## src/rtl/dp_seq_ctrl.sv

```systemverilog
// Job sequencer for dp_top: walks every split of a job through AXI load, NTT and
// URAM write-back (CTXT) or MADD (PTXT), with per-phase watchdog and error reporting.
module dp_seq_ctrl #(
  parameter int NUM_SPLIT = 4,
  parameter int TIMEOUT_W = 20
) (
  input  logic       clk,
  input  logic       rst,
  input  logic       i_job_valid,
  output logic       o_job_ready,
  input  logic [1:0] i_job_mode,
  input  logic [2:0] i_job_nsplit,
  output logic       o_job_done,
  output logic       o_job_err,
  output logic [1:0] o_err_code,
  output logic       o_busy,
  output logic [1:0] o_mode,
  output logic [1:0] o_idx_split,
  input  logic       i_axi_done,
  output logic       o_ntt_start,
  input  logic       i_ntt_done,
  output logic       o_wruram_start,
  input  logic       i_wruram_done,
  output logic       o_madd_start,
  input  logic       i_madd_done
);

  localparam int MAX_N_SPLIT = NUM_SPLIT;
  localparam logic [2:0] NSPLIT_MAX = 3'(MAX_N_SPLIT);
  localparam logic [1:0] MODE_CTXT = 2'b01;
  localparam logic [1:0] MODE_PTXT = 2'b10;
  localparam logic [1:0] ERR_NONE = 2'b00;
  localparam logic [1:0] ERR_ILLEGAL = 2'b01;
  localparam logic [1:0] ERR_TIMEOUT = 2'b10;
  localparam logic [1:0] ERR_EARLY = 2'b11;
  // Abort when the counter would step onto all-ones.
  localparam logic [TIMEOUT_W-1:0] WD_LAST = {{(TIMEOUT_W-1){1'b1}}, 1'b0};

  typedef enum logic [3:0] {
    S_IDLE, S_WAIT_AXI, S_NTT_GO, S_NTT_WAIT, S_POST_GO, S_POST_WAIT, S_NEXT, S_FIN, S_ERR
  } state_t;

  state_t               state_reg, state_next;
  logic [1:0]           mode_reg, mode_next;
  logic [2:0]           nsplit_reg, nsplit_next;
  logic [1:0]           split_reg, split_next;
  logic [1:0]           err_code_reg, err_code_next;
  logic [TIMEOUT_W-1:0] wd_reg, wd_next;
  logic                 armed_reg, armed_next;
  logic                 ready_reg, busy_reg, done_reg, err_reg;
  logic                 ntt_start_reg, wruram_start_reg, madd_start_reg;

  logic       job_legal, first_wait, wd_expire, wait_state, last_split;
  logic       post_done, ntt_armed, post_rise;
  logic [1:0] post_done_vec, post_rise_vec;

  // Rising-edge detectors on the post-phase done levels (bit 1 madd, bit 0 wruram).
  assign post_done_vec = {i_madd_done, i_wruram_done};
  for (genvar gi = 0; gi < 2; gi++) begin : g_rise
    logic prev_reg;
    always_ff @(posedge clk) begin
      if (rst) prev_reg <= 1'b0;
      else     prev_reg <= post_done_vec[gi];
    end
    assign post_rise_vec[gi] = post_done_vec[gi] & ~prev_reg;
  end

  assign post_rise  = |post_rise_vec;
  assign job_legal  = ((i_job_mode == MODE_CTXT) || (i_job_mode == MODE_PTXT)) &&
                      (i_job_nsplit != 3'd0) && (i_job_nsplit <= NSPLIT_MAX);
  assign first_wait = (wd_reg == '0);
  assign wd_expire  = (wd_reg == WD_LAST);
  assign wait_state = (state_reg == S_WAIT_AXI) || (state_reg == S_NTT_WAIT) ||
                      (state_reg == S_POST_WAIT);
  assign last_split = ({1'b0, split_reg} == (nsplit_reg - 3'd1));
  assign post_done  = (mode_reg == MODE_CTXT) ? i_wruram_done : i_madd_done;
  // Early-done detection is armed only if the NTT done was low in the first wait cycle.
  assign ntt_armed  = first_wait ? ~i_ntt_done : armed_reg;

  always_comb begin
    state_next    = state_reg;
    mode_next     = mode_reg;
    nsplit_next   = nsplit_reg;
    split_next    = split_reg;
    err_code_next = err_code_reg;
    armed_next    = armed_reg;
    case (state_reg)
      S_IDLE: begin
        if (i_job_valid) begin
          mode_next     = i_job_mode;
          nsplit_next   = i_job_nsplit;
          split_next    = '0;
          err_code_next = ERR_NONE;
          if (job_legal) begin
            state_next = S_WAIT_AXI;
          end else begin
            state_next    = S_ERR;
            err_code_next = ERR_ILLEGAL;
          end
        end
      end
      S_WAIT_AXI: begin
        if (i_axi_done) begin
          state_next = S_NTT_GO;
        end else if (wd_expire) begin
          state_next    = S_ERR;
          err_code_next = ERR_TIMEOUT;
        end
      end
      S_NTT_GO: state_next = S_NTT_WAIT;
      S_NTT_WAIT: begin
        if (first_wait) armed_next = ~i_ntt_done;
        if (ntt_armed && post_rise) begin
          state_next    = S_ERR;
          err_code_next = ERR_EARLY;
        end else if (!first_wait && i_ntt_done) begin
          state_next = S_POST_GO;
        end else if (wd_expire) begin
          state_next    = S_ERR;
          err_code_next = ERR_TIMEOUT;
        end
      end
      S_POST_GO: state_next = S_POST_WAIT;
      S_POST_WAIT: begin
        if (!first_wait && post_done) begin
          state_next = S_NEXT;
        end else if (wd_expire) begin
          state_next    = S_ERR;
          err_code_next = ERR_TIMEOUT;
        end
      end
      S_NEXT: begin
        if (last_split) begin
          state_next = S_FIN;
        end else begin
          split_next = split_reg + 2'd1;
          // NEXT doubles as the AXI check of the following split when the load is already done.
          state_next = i_axi_done ? S_NTT_GO : S_WAIT_AXI;
        end
      end
      S_FIN:   state_next = S_IDLE;
      S_ERR:   state_next = S_IDLE;
      default: state_next = S_IDLE;
    endcase
    if (state_next == S_IDLE) split_next = '0;
  end

  always_comb begin
    wd_next = '0;
    if (wait_state && (state_next == state_reg)) wd_next = wd_reg + 1'b1;
  end

  always_ff @(posedge clk) begin
    if (rst) begin
      state_reg        <= S_IDLE;
      mode_reg         <= '0;
      nsplit_reg       <= '0;
      split_reg        <= '0;
      err_code_reg     <= ERR_NONE;
      wd_reg           <= '0;
      armed_reg        <= 1'b0;
      ready_reg        <= 1'b1;
      busy_reg         <= 1'b0;
      done_reg         <= 1'b0;
      err_reg          <= 1'b0;
      ntt_start_reg    <= 1'b0;
      wruram_start_reg <= 1'b0;
      madd_start_reg   <= 1'b0;
    end else begin
      state_reg        <= state_next;
      mode_reg         <= mode_next;
      nsplit_reg       <= nsplit_next;
      split_reg        <= split_next;
      err_code_reg     <= err_code_next;
      wd_reg           <= wd_next;
      armed_reg        <= armed_next;
      ready_reg        <= (state_next == S_IDLE);
      busy_reg         <= (state_next != S_IDLE);
      done_reg         <= (state_next == S_FIN);
      err_reg          <= (state_next == S_ERR);
      ntt_start_reg    <= (state_next == S_NTT_GO);
      wruram_start_reg <= (state_next == S_POST_GO) && (mode_next == MODE_CTXT);
      madd_start_reg   <= (state_next == S_POST_GO) && (mode_next == MODE_PTXT);
    end
  end

  assign o_job_ready    = ready_reg;
  assign o_busy         = busy_reg;
  assign o_job_done     = done_reg;
  assign o_job_err      = err_reg;
  assign o_err_code     = err_code_reg;
  assign o_mode         = mode_reg;
  assign o_idx_split    = split_reg;
  assign o_ntt_start    = ntt_start_reg;
  assign o_wruram_start = wruram_start_reg;
  assign o_madd_start   = madd_start_reg;

endmodule
```

## config.mk

```make
export PLATFORM = asap7
export DESIGN_NAME = dp_seq_ctrl
export DESIGN_NICKNAME = d
export VERILOG_FILES = /design/src/rtl/dp_seq_ctrl.sv
export SDC_FILE = /design/constraint.sdc
export NUM_CORES = 1
export LEC_CHECK = 0
export BUFFER_PORTS_ARGS = -buffer_cell BUFx2_ASAP7_75t_R
export CORE_ASPECT_RATIO = 1.25
export CORE_UTILIZATION = 59
export CORNER = BC
export CTS_CLUSTER_DIAMETER = 25
export CTS_CLUSTER_SIZE = 8
export DETAILED_ROUTE_END_ITERATION = 6
export GPL_TIMING_DRIVEN = 0
export PLACE_DENSITY = 0.83
export SYNTH_ARGS = -nofsm -noshare
export SYNTH_HDL_FRONTEND = slang
export SYNTH_SLANG_ARGS = --single-unit
```

## constraint.sdc

```tcl
# times in ps, capacitances in fF
create_clock -name clk -period 270 [get_ports clk]
set_input_delay 0 -clock clk [delete_from_list [all_inputs] [get_ports clk]]
set_output_delay 0 -clock clk [all_outputs]
set_load 2 [all_outputs]
```

### Word-level counts from Yosys, hierarchy flattened

Cells that the tools add are included.

* RAM bits: 0
* memory bits (read-only): 0
* flip-flop bits (word level): 43
* bits in latches: 0
* memories: 0
* input port bits: 12
* word-level logic and storage cells: 99

* multipliers: 0
* mux-type cells: 25
* divide/modulo/power cells: 0
* shift-type cells: 0
* order comparisons: 1
* add/subtract/negate cells: 3
* reductions and logical operators: 25
* equality and inequality tests: 23
* bitwise logic cells: 6

Operators by type and width (number)
* $mux 4: 7
* $pmux 4 s7: 1
* $mux 2: 11
* $add 20x1->20 const B: 1
* $eq 20x20->1 const B: 1
* $eq 4x3->1 const B: 5
* $logic_not 20->1: 1
* $eq 4x2->1 const B: 3
* $logic_and 1x1->1: 8
* $logic_not 4->1: 2
* $ne 2x2->1 const B: 4
* $pmux 2 s4: 1
* $reduce_bool 4->1: 2
* $eq 2x1->1 const B: 3
* $reduce_or 2->1: 3
* $reduce_and 5->1: 1
* $eq 2x2->1 const B: 2
* $eq 4x1->1 const B: 1
* $eq 4x4->1: 1
* $eq 4x4->1 const B: 1
* $not 1->1: 4
* $pmux 2 s2: 1
* $eq 2x3->1: 1
* $le 3x3->1 const B: 1
* 12 further kinds: 17

### Logic depth before layout (Yosys ltp)

Gate-level depths: netlist of run 1.

* depth after elaboration: 11
* depth in mapped cells: 9
* mapped depth without buffers: 7

### Least setup slack after synthesis of run 1

OpenSTA, ideal clock, no wires.

* path type: register to register
* from: register wd_reg[7]
* to: register wd_reg[15]
* clock period less this slack: 238.5 ps
* path slack: 31.5 ps
* arrival: 228.4 ps
* required time: 259.9 ps
* setup time: 10.1 ps
* cell stages (with the launch flop): 9
* cell sequence: DFFHQNx1 > OR5x1 > OR3x2 > OR3x1 > NAND2x1 > AO21x2 > AOI21x1 > BUFx6f > OA211x2

* word-level cells in the longest chain between the ends: 10

RTL lines
* from (decl): line 48 `logic [TIMEOUT_W-1:0] wd_reg, wd_next;`
* from (signal assigned): line 175 `wd_reg <= wd_next;`
* $logic_not 20->1: line 71 `assign first_wait = (wd_reg == '0);`
* $logic_not 1->1: line 116, 125
* $logic_and 1x1->1: line 116 `end else if (!first_wait && i_ntt_done) begin`
* $mux 4: line 116
* $mux 4: line 113 `if (ntt_armed && post_rise) begin`
* $pmux 4 s7: line 87 `case (state_reg)`
* $eq 4x4->1: line 150 `if (wait_state && (state_next == state_reg)) wd_next = wd_reg + 1'b1;`
* $logic_and 1x1->1: line 150
* $not 1->1 (no line)
* $reduce_or 2->1 (no line)

Several ways; a longest one is shown, not always the timed one.
A chain may end at the register's enable or synchronous reset.

### Final worst setup path of run 1

* from: register wd_reg[1]
* to: register wd_reg[15]

Same word-level chain as after synthesis.

==> metrics.md, run 1 <==
| Metric | Value |
|---|---|
| Outcome | complete, no violations |
| Multi-input logic area | around 18 µm² |
| Via count | 2430 |
| Worst setup EP type | flip-flop |
| RSZ-0062 raised after global routing | false |
| Worst-path fanout max | 8 |
| Int Pwr | 0.3514 mW |
| CTS Root Cell | BUFx2 |
| Total chip power | approximately 0.48 mW |
| Leak | 24.06 nW |
| Storage cell area | 12.25 µm² |
| PostCTS Resize Cnt | 0 |
| Worst slack, placed | around 17 ps |
| H-tree levels | 2 |
| Critical path class | reg2reg |
| Commonest non-fill, non-tap cell in the layout | BUFx2 |
| Worst skew pair latency | 40 ps |
| First-pass GRT wire length | about 1000 µm |
| Min cycle time layout | 250.7 ps |
| Overflow after GRT | 0 |
| Main combinational cell family by area after synthesis | simple AND/OR/NAND/NOR gates |
| Core Util, Final | 71.94% |
| Psw | 0.1286 mW |
| Max FFs per register | 20 |
| Die height | 10.33 µm |
| Slew headroom | ~87% |
| Cell count after synthesis | 261 |
| Final hold violation count | 0 |
| Gp weighted congestion | roughly 0.6 |
| Std-Cell Core Area | roughly 53 µm² |
| Final routed DRC violation total | 0 |
| Clock sink count | 42 |
| P per Cell Area | about 13000 nW/µm² |
| Nets@finish | 323 |
| Simple-Gate Fraction of Synth Area | roughly 34% |
| Synthesis Warnings | 1 |
| Crit path largest cell delay | around 55 ps |
| Post-DRT Antenna Nets | 0 |
| GR Util All Layers | 8.524% |
| Combinational Power Share | a little under a fifth |
| Distinct cells, synth | 33 |
| Clock skew | 3.931 ps |
| Drt via density | 6.532 |
| Required time worst endpoint | 302 ps |
| Average wire per standard cell | 1.586 µm |
| R2R setup slack | a little under 20 ps |
| Final worst-path cycle share | 92.84% |
| TritonCTS clock tree | built |
| Family with the most delay on the worst path | simple AND/OR/NAND/NOR gates |
| Area Overhead vs Synth | 17.33% |
| DR iter-0 viols | 28 |
| Sw frac | 26.79% |
| Post-synthesis sequential area ratio | 37.43% |
| XOR/XNOR Fraction of Synth Area | 2.451% |
| CP Buf/Inv Count | 1 |
| Final setup viols | 0 |
| Crit start category | flip-flop |
| Worst hold path type | in2reg |
| Synth Area per Inst | 0.1254 µm² |
| Mapped Nets | 273 |
| Pin count of the biggest net entering global routing | 13 |
| Fill cells | 278 |
| Worst VDD drop | 2.739 mV |
| Slowest stage cell, crit path | DFFHQNx1 |
| Fmax achieved | ~4 GHz |
| Synthesized-area fraction occupied by adder cells | 0% |
| FP Rows | 30 |
| Yosys reg bits | between 40 and 50 |
| Diodes inserted | 0 |
| Clock share of power | 29.1% |
| CTS Hold Bufs | 19 |
| DPL Wire Length | between 400 and 500 µm |
| Pre-Repair DR Iteration Count | 4 |
| Vias in the first global route | 2375 |
| Data arrival, critical path | 283 ps |
| PortBufs | 24 |
| Max Slew Vio Count | 0 |
| Die X-Extent | a little under 9 µm |
| CP cell instances | OR4x1 -> BUFx3 -> OR2x2 -> OR4x1 -> OR3x1 -> OR2x2 -> NAND2x1 -> OA211x2 |
| Reg power frac | 52.6% |
| Worst Tran Pin Value | between 40 and 50 ps |
| Clock buffer depth | 2 |
| Setup bufs post-CTS | 0 |
| Final TNS setup | 0 ps |
| Clock transition at path regs | 29 ps |
| Top Ports | 25 |
| Inserted Clock Buffers | 5 |
| Compound-Gate Fraction of Synth Area | a little under a fifth |
| Max-Cap Viols | 0 |
| Routed wire length | 590 µm |
| Die Area | about 90 µm² |
| Mapped Area | 32.72 µm² |
| Min setup slack post-route | 19.33 ps |
| Fraction of layout cells with a size suffix above 1 | about 34% |
| Most frequent cells in the layout | 55 x BUFx2, 42 x DFFHQNx1, 32 x INVx1 |
| Starting Density | 61.31% |
## area by class of cell
class                           instances  share of cell area, %
Sequential cell                        42                  31.90
Clock buffer                            8                  2.051
Multi-Input combinational cell        177                  47.32
Inverter                               32                  3.646
Tap cell                               60                  4.558
Timing Repair Buffer                   43                  8.166
Buffer                                 10                  2.355
## power by group through the flow
| stage | registers (mW) | logic (mW) | clock network, mW |
|---|---|---|---|
| after floorplan | 0.261 | 0.0645 | 0 |
| after global placement | 0.261 | 0.0804 | 0 |
| after detailed placement | 0.262 | 0.0808 | 0 |
| after CTS | 0.252 | 0.0875 | 0.141 |
| after global routing | 0.253 | 0.0916 | 0.147 |
| final | 0.252 | 0.0877 | 0.140 |
## layer usage
| metal | global-route usage, % | share of wire [%] | vias to the layer above | wire, µm |
|---|---|---|---|---|
| M5 | 2.352 | 2.5 | 0 | 15 |
| M6 | 0 | 0 | 0 | 0 |
| M2 | 16.30 | 35 | 1309 | 208 |
| M3 | 19.98 | 57 | 91 | 334 |
| M1 | - | - | 1010 | - |
| M7 | 0 | 0 | - | 0 |
| M4 | 2.007 | 5.4 | 20 | 32 |
## synthesized netlist by cell type, drive strengths merged
cell type | n | share of area [%]
DFFHQN | 42 | 37
INV | 32 | 4.3
AND3 | 26 | 7.0
OR3 | 26 | 7.0
NAND2 | 20 | 5.3
OA211 | 12 | 4.3
AND2 | 11 | 2.9
AOI21 | 10 | 3.6
BUF | 10 | 2.8
OAI21 | 10 | 3.6
AND4 | 8 | 2.5
OR2 | 8 | 2.1
NOR2 | 7 | 1.9
AO21 | 6 | 1.6
OA21 | 6 | 1.9
XOR2 | 5 | 2.5
OR4 | 4 | 1.2
NOR3 | 3 | 1.5
AND5 | 2 | 0.71
AO32 | 2 | 0.71
AOI211 | 2 | 1.1
NAND3 | 2 | 0.98
OR5 | 2 | 0.71
AO221 | 1 | 0.45
AO22 | 1 | 0.40
AO31 | 1 | 0.71
AOI22 | 1 | 0.45
OAI22 | 1 | 0.45
## kinds of logic (layout without fill, tap and decap cells)
family                    count (synthesis)  count (layout)
xor gates and xnor gates                  5               5
and+or+nand+nor                         119             119
DFF                                      42              42
buffers and inverters                    42              93
AOI/OAI and AO/OA                        53              53
## metrics by stage
step,cells,area [µm²],hold slack (ps)
floorplan,261,32.72,2.958
global placement,345,36.22,18.48
detailed placement,345,36.22,18.68
CTS,372,38.39,0.7242
global route,372,38.39,1.056
finish,372,38.39,2.074
## tightest hold or removal path, stage by stage
cell     delay [ps]
BUFx2            10
BUFx2            14
AND3x1           10
OA211x2          20
## path summary, 6_finish.rpt
kind	from	to	depth (start not counted)
max	wd_reg[1]	wd_reg[15]	8
min reg2reg	wd_reg[9]	wd_reg[9]	2
min	i_job_mode[0]	o_wruram_start	4
max reg2reg	wd_reg[1]	wd_reg[15]	8
(Power assumes the default switching activity.)
==> run 2, diff against run 1 <==
--- a/config.mk
+++ b/config.mk
@@ -7,13 +7,13 @@
 export LEC_CHECK = 0
 export BUFFER_PORTS_ARGS = -buffer_cell BUFx2_ASAP7_75t_R
 export CORE_ASPECT_RATIO = 1.25
-export CORE_UTILIZATION = 59
+export CORE_UTILIZATION = 40
 export CORNER = BC
 export CTS_CLUSTER_DIAMETER = 25
 export CTS_CLUSTER_SIZE = 8
 export DETAILED_ROUTE_END_ITERATION = 6
 export GPL_TIMING_DRIVEN = 0
-export PLACE_DENSITY = 0.83
+export PLACE_DENSITY = 0.62
 export SYNTH_ARGS = -nofsm -noshare
 export SYNTH_HDL_FRONTEND = slang
 export SYNTH_SLANG_ARGS = --single-unit
==> run 2 against run 1 <==
Net effect:
- register-to-register slack barely moved
- critical endpoint unchanged
- maximum frequency shrank 0.38%
- wire length rose by 0.68%
- clock skew is 0.53 ps higher
- sequential power about the same
- hold slack lost 0.53 ps
- final area grew 1.3%
- worst setup slack lost 0.96 ps
- highest routed layer unchanged
- global-route usage decreased by 2.4 points
==> metrics.md, run 2 (synthesis gave the netlist of run 1 again) <==
| Metric | Value |
|---|---|
| Outcome | complete, no violations |
| Nets@finish | 324 (+0.31%) |
| CTS Root Cell | BUFx2 |
| Final Non-Filler Cells | 387 (+4.0%) |
| Final TNS setup | 0 ps (unchanged) |
| Int Pwr | 0.3516 mW (about the same) |
| Reg power frac | 52.4% (-0.2 points) |
| Critical Path Start | wd_reg[7] |
| Average wire per standard cell | 1.535 µm (-3.2%) |
| Data arrival, critical path | 291 ps (+8 ps) |
| Area Overhead vs Synth | 18.80% |
| Fraction of layout cells with a size suffix above 1 | 34.50% (+0.21 points) |
| Required time worst endpoint | 310 ps (+7 ps) |
| Reg-to-reg endpoint | wd_reg[15] |
| First-pass GRT wire length | 986 µm (-2.7%) |
| Combinational Power Share | 18.2% (about the same) |
| Worst Tran Pin Value | 42.05 ps (-0.6224 ps) |
| Final setup viols | 0 (unchanged) |
| Total chip power | 0.4811 mW (+0.23%) |
| Setup bufs post-CTS | 0 (unchanged) |
| Most frequent cells in the layout | 56 x BUFx2, 42 x DFFHQNx1, 32 x INVx1 |
| Worst-path fanout max | 10 (+2) |
| Gp weighted congestion | 0.5650 (-3.2%) |
| Via count | 2402 (-1.2%) |
| Worst slack, placed | 16.66 ps (-0.1178 ps) |
| Clock skew | 4.466 ps (+0.5343 ps) |
| Diodes inserted | 0 (unchanged) |
| Die Area | 122.2 µm² (+37%) |
| Vias in the first global route | 2386 (+0.46%) |
| Post-DP Area | 36.63 µm² (+1.1%) |
| RSZ-0062 raised after global routing | false |
| GR Util All Layers | 6.136% (-2.4 points) |
| R2R setup slack | 18 ps (about the same) |
| Routed wire length | 594 µm (+0.68%) |
| Std-Cell Core Area | 80.38 µm² (+51%) |
| Final instance area | 38.87 µm² (+1.3%) |
| DR iter-0 viols | 33 (+18%) |
| Final routed DRC violation total | 0 (unchanged) |
| Starting Density | 40.70% (-21 points) |
| Min setup slack post-route | 18.37 ps (-0.9576 ps) |
| Leak | 24.10 nW (+0.18%) |
| DPL Wire Length | 451 µm (+3.2%) |
| Core Util, Final | 48.36% (-24 points) |
| Overflow after GRT | 0 (unchanged) |
| M4 WL | 32 µm (unchanged) |
| Sw frac | 26.90% (+0.11 points) |
| PortBufs | 24 (unchanged) |
| Commonest non-fill, non-tap cell in the layout | BUFx2 |
| Worst setup EP type | flip-flop |
| R2R Path Start | wd_reg[7] |
| Worst hold path stage count | 5 (+1) |
| Hold slack | 1.544 ps (-0.5307 ps) |
| TritonCTS clock tree | built |
| DRT M2 WL | 228 µm (+9.6%) |
| Worst skew pair latency | 41 ps (about the same) |
| Post-DRT Antenna Nets | 0 (unchanged) |
| Pre-Repair DR Iteration Count | 2 (-2) |
| Final worst-path cycle share | 93.20% (+0.35 points) |
| Die height | 12.11 µm (+17%) |
| Clock buffer depth | 2 (unchanged) |
| M3 Wirelength | 319 µm (-4.5%) |
| P per Cell Area | 12380 nW/µm² (-1.0%) |
| Psw | 0.1294 mW (+0.64%) |
| Min cycle time layout | 251.6 ps (+0.9576 ps) |
| Critical path class | reg2reg |
| Top Ports | 25 (unchanged) |
| Worst VDD drop | 2.876 mV (+5.0%) |
| Die X-Extent | 10.09 µm (+17%) |
| H-tree levels | 2 (unchanged) |
| CTS Hold Bufs | 19 (unchanged) |
| Drt via density | 6.207 (-5.0%) |
| Max FFs per register | 20 (unchanged) |
| Clock share of power | 29.4% (+0.3 points) |
| Pin count of the biggest net entering global routing | 13 (unchanged) |
| Max-Cap Viols | 0 (unchanged) |
| PostCTS Resize Cnt | 0 (unchanged) |
| Final hold violation count | 0 (unchanged) |
| Inserted Clock Buffers | 5 (unchanged) |
| FP Rows | 37 (+23%) |
| Reg2reg path depth | 8 (unchanged) |
| Slew headroom | 86.86% (+0.19 points) |
| Fmax achieved | 3.974 GHz (-0.38%) |
| Clock sink count | 42 (unchanged) |
| Hold Path Origin | i_axi_done |
| Dpl cells | 359 (+4.1%) |
| Worst Hold End | state_reg[1] |
| Clock transition at path regs | 29 ps (about the same) |
| Max Slew Vio Count | 0 (unchanged) |
| Crit start category | flip-flop |
| Worst hold path type | in2reg |
-- run 2: cell types whose count changed in the layout (fill, tap and decap cells not counted), sizes merged --
cell and delta:
BUF +1
-- run 2: routing by layer --
metal  global-route usage, %  up-vias  part of all wire [%]
M4                     1.831       14                   5.4
M2                     12.42     1306                    38
M7                         0        -                     0
M1                         -     1012                     -
M5                     1.589        0                   2.4
M3                     13.73       70                    54
M6                         0        0                     0
-- run 2: power by group through the flow --
stage	clock network, mW	logic, mW	registers, mW
6_report	0.141	0.0877	0.252
5_1_grt	0.149	0.0921	0.253
4_1_cts	0.144	0.0879	0.252
3_5_place_dp	0	0.0813	0.261
3_3_place_gp	0	0.0813	0.261
2_1_floorplan	0	0.0645	0.261
-- run 2: how the worst max path moves through the flow --
| stage | to | slack, ps | cells after the start |
|---|---|---|---|
| floorplan | wd_reg[15] | 32 | 8 |
| global placement | wd_reg[15] | 17 | 8 |
| detailed placement | wd_reg[15] | 17 | 8 |
| CTS | wd_reg[15] | 20 | 8 |
| global route | wd_reg[1] | 9 | 8 |
| finish | wd_reg[15] | 18 | 8 |
-- run 2: cell type report --
| type | count | area (µm²) |
|---|---|---|
| fill | 438 | 41.51 |
| tap | 74 | 2.158 |
| buffer | 10 | 0.9040 |
| timing repair buffer | 44 | 3.208 |
| inverter | 32 | 1.400 |
| clock buffer | 8 | 0.7873 |
| multi-input combinational | 177 | 18.17 |
| sequential | 42 | 12.25 |
-- run 2: critical path, stage by stage, from the launching register on --
cell and delay, ps:
DFFHQNx1 52, OR5x1 44, OR3x2 35, OR3x1 30, NAND2x1 10, AO21x2 19, AOI21x1 13, BUFx6f 18
OA211x2 28
==> run 3, diff against run 2 <==
--- a/config.mk
+++ b/config.mk
@@ -14,6 +14,7 @@
 export DETAILED_ROUTE_END_ITERATION = 6
 export GPL_TIMING_DRIVEN = 0
 export PLACE_DENSITY = 0.62
+export SETUP_SLACK_MARGIN = 30.0
 export SYNTH_ARGS = -nofsm -noshare
 export SYNTH_HDL_FRONTEND = slang
 export SYNTH_SLANG_ARGS = --single-unit
==> constraint.sdc (replaced) <==
# times in ps, capacitances in fF
create_clock -name clk -period 267 [get_ports clk]
set_input_delay 0 -clock clk [delete_from_list [all_inputs] [get_ports clk]]
set_output_delay 0 -clock clk [all_outputs]
set_load 2 [all_outputs]
==> run 3 against run 2 <==
Net effect:
- clock skew down 1.1 ps
- first-iteration DRC count up 82%
- power down 5.9%
- wire length up 4.2%
- hold slack better by 1.1 ps
- utilization up 2.3 points
- maximum frequency up 5.1%
- final area up 4.8%
- die area unchanged
- final cell count up 4.9%
- non-clock buffer count up 21
- critical path depth up 1
- largest power group unchanged
==> metrics.md, run 3 (synthesis gave the netlist of run 1 again) <==
| Metric | Value |
|---|---|
| Outcome | complete, no violations |
| Via count | 2489 (+3.6%) |
| Data arrival, critical path | 271 ps (-20 ps) |
| Family with the most delay on the worst path | simple AND/OR/NAND/NOR gates |
| P per Cell Area | 11110 nW/µm² (-10%) |
| Crit path largest cell delay | 41 ps (-12 ps) |
| Critical path class | reg2reg |
| Die height | 12.11 µm (unchanged) |
| Worst slack, placed | 15.66 ps (-1.008 ps) |
| Routed wire length | 619 µm (+4.2%) |
| Clock buffer depth | 2 (unchanged) |
| Area Overhead vs Synth | 24.55% |
| Clock skew | 3.323 ps (-1.142 ps) |
| Required time worst endpoint | 299 ps (-11 ps) |
| Vias in the first global route | 2416 (+1.3%) |
| Fraction of layout cells with a size suffix above 1 | 39.46% (+5.0 points) |
| CP cell instances | BUFx6f -> OR4x1 -> BUFx6f -> OR2x6 -> OR4x1 -> OR3x1 -> OR2x2 -> NAND2x1 -> OA211x2 |
| PortBufs | 24 (unchanged) |
| Gp weighted congestion | 0.5541 (-1.9%) |
| Starting Density | 40.70% (unchanged) |
| R2R setup slack | 28 ps (+9 ps) |
| FP Rows | 37 (unchanged) |
| Diodes inserted | 0 (unchanged) |
| DR iter-0 viols | 60 (+82%) |
| Worst Tran Pin Value | 43.40 ps (+1.347 ps) |
| Worst-path fanout max | 7 (-3) |
| Min cycle time layout | 239.3 ps (-12.32 ps) |
| Clock transition at path regs | 27 ps (-2 ps) |
| Final setup viols | 0 (unchanged) |
| Die Area | 122.2 µm² (unchanged) |
| Std-Cell Core Area | 80.38 µm² (unchanged) |
| Commonest non-fill, non-tap cell in the layout | BUFx2 |
| Crit start category | flip-flop |
| Max-Cap Viols | 0 (unchanged) |
| Top Ports | 25 (unchanged) |
| Max Slew Vio Count | 0 (unchanged) |
| Average wire per standard cell | 1.525 µm (-0.67%) |
| Fmax achieved | 4.179 GHz (+5.1%) |
| Worst hold path type | in2reg |
| RSZ-0062 raised after global routing | true |
| CTS Root Cell | BUFx2 |
| DPL Wire Length | 450.6 µm (about the same) |
| Pin count of the biggest net entering global routing | 12 (-1) |
| Total chip power | 0.4526 mW (-5.9%) |
| Final routed DRC violation total | 0 (unchanged) |
| CP Buf/Inv Count | 2 (+1) |
| Max FFs per register | 20 (unchanged) |
| Pre-Repair DR Iteration Count | 2 (unchanged) |
| Final hold violation count | 0 (unchanged) |
| Worst setup EP type | flip-flop |
| First-pass GRT wire length | 1031 µm (+4.6%) |
| Final worst-path cycle share | 89.63% (-3.6 points) |
| Nets@finish | 345 (+6.5%) |
| TritonCTS clock tree | built |
| Die X-Extent | 10.09 µm (unchanged) |
| Clock sink count | 42 (unchanged) |
| Drt via density | 6.131 (-1.2%) |
| Min setup slack post-route | 27.69 ps (+9.321 ps) |
| Post-DRT Antenna Nets | 0 (unchanged) |
| Worst VDD drop | 1.983 mV (-31%) |
| Worst skew pair latency | 40 ps (about the same) |
| GR Util All Layers | 6.472% (+0.34 points) |
| Slew headroom | 86.44% (-0.42 points) |
| Leak | 28.02 nW (+16%) |
| Most frequent cells in the layout | 53 x BUFx2, 39 x DFFHQNx1, 32 x INVx1 |
| Slowest stage cell, crit path | DFFHQNx1 |
| H-tree levels | 2 (unchanged) |
| Overflow after GRT | 0 (unchanged) |
| Final TNS setup | 0 ps (unchanged) |
| Inserted Clock Buffers | 5 (unchanged) |
run 3: worst paths after layout:
check                                start           end  depth (start not counted)
worst min-delay path            i_axi_done  state_reg[1]                          5
worst max register to register   wd_reg[0]    wd_reg[15]                          9
worst min register to register  wd_reg[16]    wd_reg[16]                          2
worst max-delay path             wd_reg[0]    wd_reg[15]                          9
run 3: cell type report:
| type | instances | area, µm² |
|---|---|---|
| plain buffers | 10 | 1.035 |
| clock buffers | 6 | 0.4811 |
| fillers | 481 | 39.63 |
| inverters | 32 | 1.400 |
| multi-input cells | 177 | 18.33 |
| flip-flops and latches | 42 | 12.29 |
| well taps | 74 | 2.158 |
| repair buffers | 65 | 5.059 |
run 3: what timing repair did:
item | 4_1_cts | 5_1_grt
gates resized for setup | 3 | 5
setup buffers | 10 | 12
pin swaps | 1 | 5
hold endpoints to repair | 18 | 0
setup endpoints to repair | 13 | 12
hold buffers | 19 | 0
run 3: per-stage QoR:
step | utilization (%) | std cells | area (µm²) | hold slack (ps)
floorplan | - | 261 | 32.73 | 2.958
global placement | 45.58 | 359 | 36.64 | 18.35
detailed placement | 45.58 | 359 | 36.64 | 18.75
CTS | 49.05 | 394 | 39.42 | 0.4525
global route | 50.70 | 406 | 40.75 | 0.7604
finish | 50.70 | 406 | 40.75 | 2.681
run 3: layer usage:
layer	share of wire (%)	up-vias	wire [µm]	track usage, %
M6	0	0	0	0
M7	0	-	0	0
M2	36	1344	225	12.68
M4	6.3	16	39	1.967
M1	-	1052	-	-
M5	2.9	0	18	2.333
M3	54	77	336	14.31
run 3: worst min-delay path, stage by stage:
cell and delay [ps]:
BUFx2 12, INVx1 11, AOI21x1 8, AOI211x1 13
AOI21x1 9
run 3: where the power goes:
part	total [mW]	switching, mW	leakage, nW	internal (mW)
registers	0.255	0.00680	7.00	0.248
clock network	0.108	0.0740	0.304	0.0345
logic	0.0892	0.0460	20.7	0.0432
